===== src/rtl/aes_pkg.sv =====
// Shared constants and types for the AES-128 decrypt sequencer and its key store.
package aes_pkg;

   localparam int unsigned NUM_ROUNDS      = 10;
   localparam int unsigned BLOCK_BYTES     = 16;
   localparam int unsigned KEY_STORE_BYTES = 176;

   localparam int unsigned DEF_FIRST_KEY_GAP = 61;
   localparam int unsigned DEF_ROUND_PERIOD  = 81;
   localparam int unsigned DEF_DONE_LAT      = 60;

   typedef enum logic [2:0] {
      StIdle,
      StBurst0,
      StGap,
      StBurst,
      StDrain,
      StDone
   } seq_state_e;

endpackage


===== src/rtl/aes_key_store.sv =====
// 176-byte round-key register file: one write port, one combinational read port.
module aes_key_store
   import aes_pkg::*;
(
   input  logic       clock,
   input  logic       we,
   input  logic [7:0] waddr,
   input  logic [7:0] wdata,
   input  logic [7:0] raddr,
   output logic [7:0] rdata
);

   localparam logic [7:0] LastAddr = 8'(KEY_STORE_BYTES - 1);

   logic [7:0] mem [KEY_STORE_BYTES];

   // Contents survive reset so keys need not be reloaded after an abort.
   always_ff @(posedge clock) begin
      if (we && (waddr <= LastAddr)) begin
         mem[waddr] <= wdata;
      end
   end

   always_comb begin
      rdata = 8'h00;
      if (raddr <= LastAddr) begin
         rdata = mem[raddr];
      end
   end

endmodule


===== src/rtl/aes_decrypt_sequencer.sv =====
// Drives the byte-serial decrypt core with ciphertext and round keys (10 down to 0)
// in fixed cycle windows, then captures the core's plaintext.
module aes_decrypt_sequencer #(
   parameter int unsigned FIRST_KEY_GAP = aes_pkg::DEF_FIRST_KEY_GAP,
   parameter int unsigned ROUND_PERIOD  = aes_pkg::DEF_ROUND_PERIOD,
   parameter int unsigned DONE_LAT      = aes_pkg::DEF_DONE_LAT
) (
   input  logic         clock,
   input  logic         reset_n,
   input  logic         kw_en,
   input  logic [7:0]   kw_addr,
   input  logic [7:0]   kw_data,
   input  logic         start,
   input  logic [127:0] ct_data,
   output logic         ready,
   output logic         busy,
   output logic         done,
   output logic [127:0] pt,
   output logic [7:0]   core_in,
   output logic [7:0]   core_key,
   output logic         core_enable,
   input  logic [127:0] core_message
);

   import aes_pkg::*;

   // Countdown loads: a gap/drain of N cycles ends when the counter reaches zero.
   localparam logic [7:0] GapFirst  = 8'(FIRST_KEY_GAP - BLOCK_BYTES - 1);
   localparam logic [7:0] GapRound  = 8'(ROUND_PERIOD - BLOCK_BYTES - 1);
   localparam logic [7:0] DrainLoad = 8'(DONE_LAT - 1);
   localparam logic [3:0] LastByte  = 4'(BLOCK_BYTES - 1);
   localparam logic [3:0] LastRound = 4'(NUM_ROUNDS);

   seq_state_e   state_q, state_d;
   logic [3:0]   byte_q, byte_d;
   logic [3:0]   round_q, round_d;
   logic [7:0]   gap_q, gap_d;
   logic [127:0] ct_q, ct_d;
   logic [127:0] pt_q, pt_d;
   logic [7:0]   in_q, in_d;
   logic [7:0]   key_q, key_d;
   logic         en_q, en_d;

   logic       accept;
   logic       last_byte;
   logic       gap_zero;
   logic [3:0] rd_round;
   logic [3:0] rd_byte;
   logic [7:0] key_rdata;

   assign busy        = (state_q != StIdle);
   assign ready       = ~busy;
   assign done        = (state_q == StDone);
   assign pt          = pt_q;
   assign core_in     = in_q;
   assign core_key    = key_q;
   assign core_enable = en_q;

   assign accept    = start && ready;
   assign last_byte = (byte_q == LastByte);
   assign gap_zero  = (gap_q == 8'd0);

   aes_key_store u_key_store (
      .clock (clock),
      .we    (kw_en && !busy),
      .waddr (kw_addr),
      .wdata (kw_data),
      .raddr ({rd_round, rd_byte}),
      .rdata (key_rdata)
   );

   // Address of the key byte to be driven on the next cycle.
   always_comb begin
      rd_round = round_q;
      rd_byte  = byte_q + 4'd1;
      if (state_q == StIdle) begin
         rd_round = LastRound;
         rd_byte  = 4'd0;
      end else if (state_q == StGap) begin
         rd_round = round_q - 4'd1;
         rd_byte  = 4'd0;
      end
   end

   always_ff @(posedge clock or negedge reset_n) begin
      if (!reset_n) begin
         state_q <= StIdle;
         byte_q  <= 4'd0;
         round_q <= 4'd0;
         gap_q   <= 8'd0;
         ct_q    <= '0;
         pt_q    <= '0;
         in_q    <= 8'd0;
         key_q   <= 8'd0;
         en_q    <= 1'b0;
      end else begin
         state_q <= state_d;
         byte_q  <= byte_d;
         round_q <= round_d;
         gap_q   <= gap_d;
         ct_q    <= ct_d;
         pt_q    <= pt_d;
         in_q    <= in_d;
         key_q   <= key_d;
         en_q    <= en_d;
      end
   end

   always_comb begin
      state_d = state_q;
      unique case (state_q)
         StIdle:   if (accept) state_d = StBurst0;
         StBurst0: if (last_byte) state_d = StGap;
         StGap:    if (gap_zero) state_d = StBurst;
         StBurst: begin
            if (last_byte) state_d = (round_q == 4'd0) ? StDrain : StGap;
         end
         StDrain:  if (gap_zero) state_d = StDone;
         StDone:   state_d = StIdle;
         default:  state_d = StIdle;
      endcase
   end

   always_comb begin
      byte_d  = byte_q;
      round_d = round_q;
      gap_d   = gap_q;
      ct_d    = ct_q;
      pt_d    = pt_q;
      in_d    = in_q;
      key_d   = key_q;
      en_d    = en_q;
      unique case (state_q)
         StIdle: begin
            if (accept) begin
               round_d = rd_round;
               byte_d  = rd_byte;
               in_d    = ct_data[127:120];
               ct_d    = {ct_data[119:0], 8'h00};
               key_d   = key_rdata;
               en_d    = 1'b1;
            end
         end
         StBurst0: begin
            if (!last_byte) begin
               byte_d = rd_byte;
               in_d   = ct_q[127:120];
               ct_d   = {ct_q[119:0], 8'h00};
               key_d  = key_rdata;
            end else begin
               byte_d = 4'd0;
               gap_d  = GapFirst;
            end
         end
         StGap: begin
            if (gap_zero) begin
               round_d = rd_round;
               byte_d  = rd_byte;
               key_d   = key_rdata;
            end else begin
               gap_d = gap_q - 8'd1;
            end
         end
         StBurst: begin
            if (!last_byte) begin
               byte_d = rd_byte;
               key_d  = key_rdata;
            end else begin
               byte_d = 4'd0;
               gap_d  = (round_q == 4'd0) ? DrainLoad : GapRound;
            end
         end
         StDrain: begin
            if (gap_zero) begin
               en_d = 1'b0;
               pt_d = core_message;
            end else begin
               gap_d = gap_q - 8'd1;
            end
         end
         StDone: ;
         default: ;
      endcase
   end

endmodule


===== config.mk =====
export PLATFORM = ihp-sg13g2
export DESIGN_NAME = aes_decrypt_sequencer
export DESIGN_NICKNAME = d
export VERILOG_FILES = /design/src/rtl/aes_pkg.sv /design/src/rtl/aes_key_store.sv /design/src/rtl/aes_decrypt_sequencer.sv
export SDC_FILE = /design/constraint.sdc
export NUM_CORES = 2
export LEC_CHECK = 0
export ABC_AREA = 1
export BUFFER_PORTS_ARGS = -buffer_cell sg13g2_buf_2
export CAP_MARGIN = 20
export CORE_UTILIZATION = 35
export DETAILED_ROUTE_END_ITERATION = 10
export SLEW_MARGIN = 5
export SYNTH_ARGS = -nofsm -noshare
export SYNTH_HDL_FRONTEND = slang
export SYNTH_SLANG_ARGS = --single-unit

===== constraint.sdc =====
create_clock -name clock -period 2.1 [get_ports clock]
set_input_delay 0.21 -clock clock [delete_from_list [all_inputs] [get_ports clock]]
set_output_delay 0.21 -clock clock [all_outputs]
set_load 0.02 [all_outputs]

==> reports/results.ini <==
[outcome]
outcome = finished with violations
violations = max-fanout violations, negative setup slack

[timing]
rsz0062_at_grt = true
worst_slack_ps = -2.08
fin_crit_sh_pct = 100
tightest_slew_ps = 794
setup_viol = 2
hold_viol_final = 0
slew_viol_final = 0
fin_worst_skew_ps = 19.8
period_minus_slack_ps = 2100
drv_fanout = 1
fmax_mhz = 476
finalSetupTns_ps = -3.35
timing.slew.headroom_pct = 68.3

[cells_and_area]
layout_commonest_cell = nand2_1
fin_cells = 12800
num-fill-cells = 26500
syn2layout_area_growth_pct = 23.1
layout_common_cells = 2,088 x nand2_1, 1,688 x dfrbpq_1, 1,659 x o21ai_1
fin_area_um2 = 192000
drive_above_1_share_pct = 12.4
fin_nets = 13100
multi_input_area_um2 = 57700
seqCellArea_um2 = 82900

[logic_synthesis]
syn-instance-count = 9744
yosysTopAreaCell = dfrbpq_1
synth.distinct_cells = 35
synthTopCellsByArea = dfrbpq_1 53%, nand2_1 10%, o21ai_1 9.7%
synth.avg_cell_area_um2 = 16.0
syn-cell-area_um2 = 156000
ys_seq_area_share_pct = 53.1
ys_seq_elements = 1692
yosysTopAreaCellShare_pct = 53.1
ys.warnings.count = 1

[global_routing]
grt_max_degree = 17
antenna_found_initial = 12
grt_pass1_wl_mm = 555
grt_pass1_vias = 73500
overflow = 0
track_usage_pct = 9.60

[floorplan]
dieArea_um2 = 494000
ios = 424
n_tap_cell = 0
initial_utilization_pct = 35.1
fp.dieH_um = 703
die_x_um = 703
core_area_um2 = 444000
placement_rows = 176

[placed_design]
hpwl_mm = 285
numPortBuffers = 423
pre_cts_ws_ps = -407
place_inst = 12300
routabilityCongestion = 0.499
dpl_cell_area_um2 = 174000

[clock_network]
clkTransAtPathRegs_ps = 20
cts_buffers = 261
cts_tree = built
root_buffer = buf_16
htree_levels = 5
clockBufferDepth = 4
cts_sinks = 1692
clk_latency_ps = 480

[setup_path]
critPathLaunch = state_q[0]
arrival_ps = 2450
r2r_end = core_key[3]
cp_max_fo = 8
worstSetupStartpointType = flop
reg2regPathDepth = 18
reg2reg_from = state_q[0]
crit_end = core_key[3]
rrSetupSlack_ps = -2
critical_path_required_ps = 2440
endpoint_kind = flop
crit_type = flop to flop

[routing]
wire_per_inst_um = 29.8
viasPerCell = 5.76
ant_nets = 0
metal3WireLength_mm = 178
finalWirelength_mm = 382
wl_metal2_mm = 187
drtPass1Iterations = 5
drc = 0
metal4_length_mm = 16.7
drt-initial-drc-count = 4190
num_vias = 73800

[hold_path]
min_path_type = primary input to flop

[power_and_ir_drop]
power_density_nw_per_um2 = 602
total_power_w = 0.116
vdd_ir_drop_max_mv = 43.7
p_leak_nw = 16900

[run]
maxCapViolations = 0

==> cell type report <==
type                       count  area share, %
inverter                     468           1.35
sequential                  1692           43.2
clock buffer                 274           6.46
clock inverter                 1        0.00284
antenna                        1        0.00284
multi-input combinational   6625           30.1
timing repair buffer        2355           13.6
tie                         1408           5.32
==> metrics by stage <==
step           utilization [%]  hold WS [ps]
6_report                  43.3           206
5_1_grt                   43.3          45.0
4_1_cts                   43.2          28.7
3_5_place_dp              39.1           278
3_3_place_gp              39.1           274
2_1_floorplan                -           265
==> logic make-up after synthesis <==
| family | count (synthesis) | synth area share, % |
|---|---|---|
| XOR/XNOR | 2 | 0.0186 |
| flip-flops | 1692 | 53.1 |
| buffers and inverters | 1426 | 10.1 |
| AND/OR/NAND/NOR | 4123 | 21.4 |
| AO/OA/AOI/OAI | 2371 | 13.8 |
| other | 1 | 0.00465 |
| multiplexers | 129 | 1.50 |
==> synthesized netlist by cell type <==
library cell	count
nand3_1	684
a21o_1	2
nand2_1	2146
nor2b_2	2
nor2_2	12
nor4_1	1
nor2_1	203
nand2_2	68
nand3b_1	13
xnor2_1	1
mux2_1	129
inv_1	457
buf_2	205
inv_8	1
tiehi	1
dfrbpq_1	1692
nand2b_2	1
nor3_2	3
a21oi_2	1
nand4_1	1
inv_4	4
and2_1	8
buf_8	175
inv_2	6
nor2b_1	22
and3_1	6
buf_4	371
a22oi_1	2
buf_16	8
buf_1	199
nor3_1	31
o21ai_1	1659
a21oi_1	707
xor2_1	1
nand2b_1	922
==> critical path: stages, from the launching register on <==
cell	delay, ps
dfrbpq_1	180
nor2_2	160
buf_2	130
nor2_2	70
buf_8	120
buf_8	90
buf_8	90
buf_8	100
buf_8	90
buf_1	110
nand2_1	50
a21oi_1	80
nor3_1	170
nand2b_1	110
nand2_1	60
nand2_1	80
nand2_1	100
a21oi_2	100
a21oi_1	80
==> how the worst min path moves through the flow <==
stage | startpoint | endpoint | slack [ps] | depth (start not counted)
floorplan | u_key_store.mem[100][5] | u_key_store.mem[100][5] | 260 | 2
global placement | u_key_store.mem[14][1] | u_key_store.mem[14][1] | 270 | 2
detailed placement | u_key_store.mem[18][3] | u_key_store.mem[18][3] | 280 | 2
CTS | kw_addr[7] | u_key_store.mem[174][2] | 30 | 6
global route | kw_addr[7] | u_key_store.mem[168][7] | 40 | 6
finish | kw_addr[7] | u_key_store.mem[168][1] | 210 | 6
==> layer usage <==
layer	vias to the layer above	part of all wire, %	track usage [%]
Metal1	37800	-	-
Metal2	34100	49	22.1
Metal3	1928	47	16.4
Metal4	30	4.4	0.370
Metal5	-	0.094	0.00750
==> report_power, final <==
part	switching (W)	internal (W)	total [W]
sequential	0.000782	0.0471	0.0479
clock	0.0101	0.0189	0.0291
combinational	0.0230	0.0156	0.0386
total	0.0339	0.0816	0.116
==> flip-flops by register name, summed over array words and instances, names as in the netlist <==
name,flops
u_key_store.mem,1408
pt,128
ct_q,120
core_in,8
core_key,8
gap_q,8
byte_q,4
round_q,4
state_q,3
core_enable,1
==> timing repair <==
item	4_1_cts	5_1_grt
hold buffers	258	0
setup endpoints to repair	8	235
setup buffers	36	8
pin swaps	63	37
gates resized for setup	143	79
endpoints found under the hold margin	259	0
(Power assumes the default switching activity.)
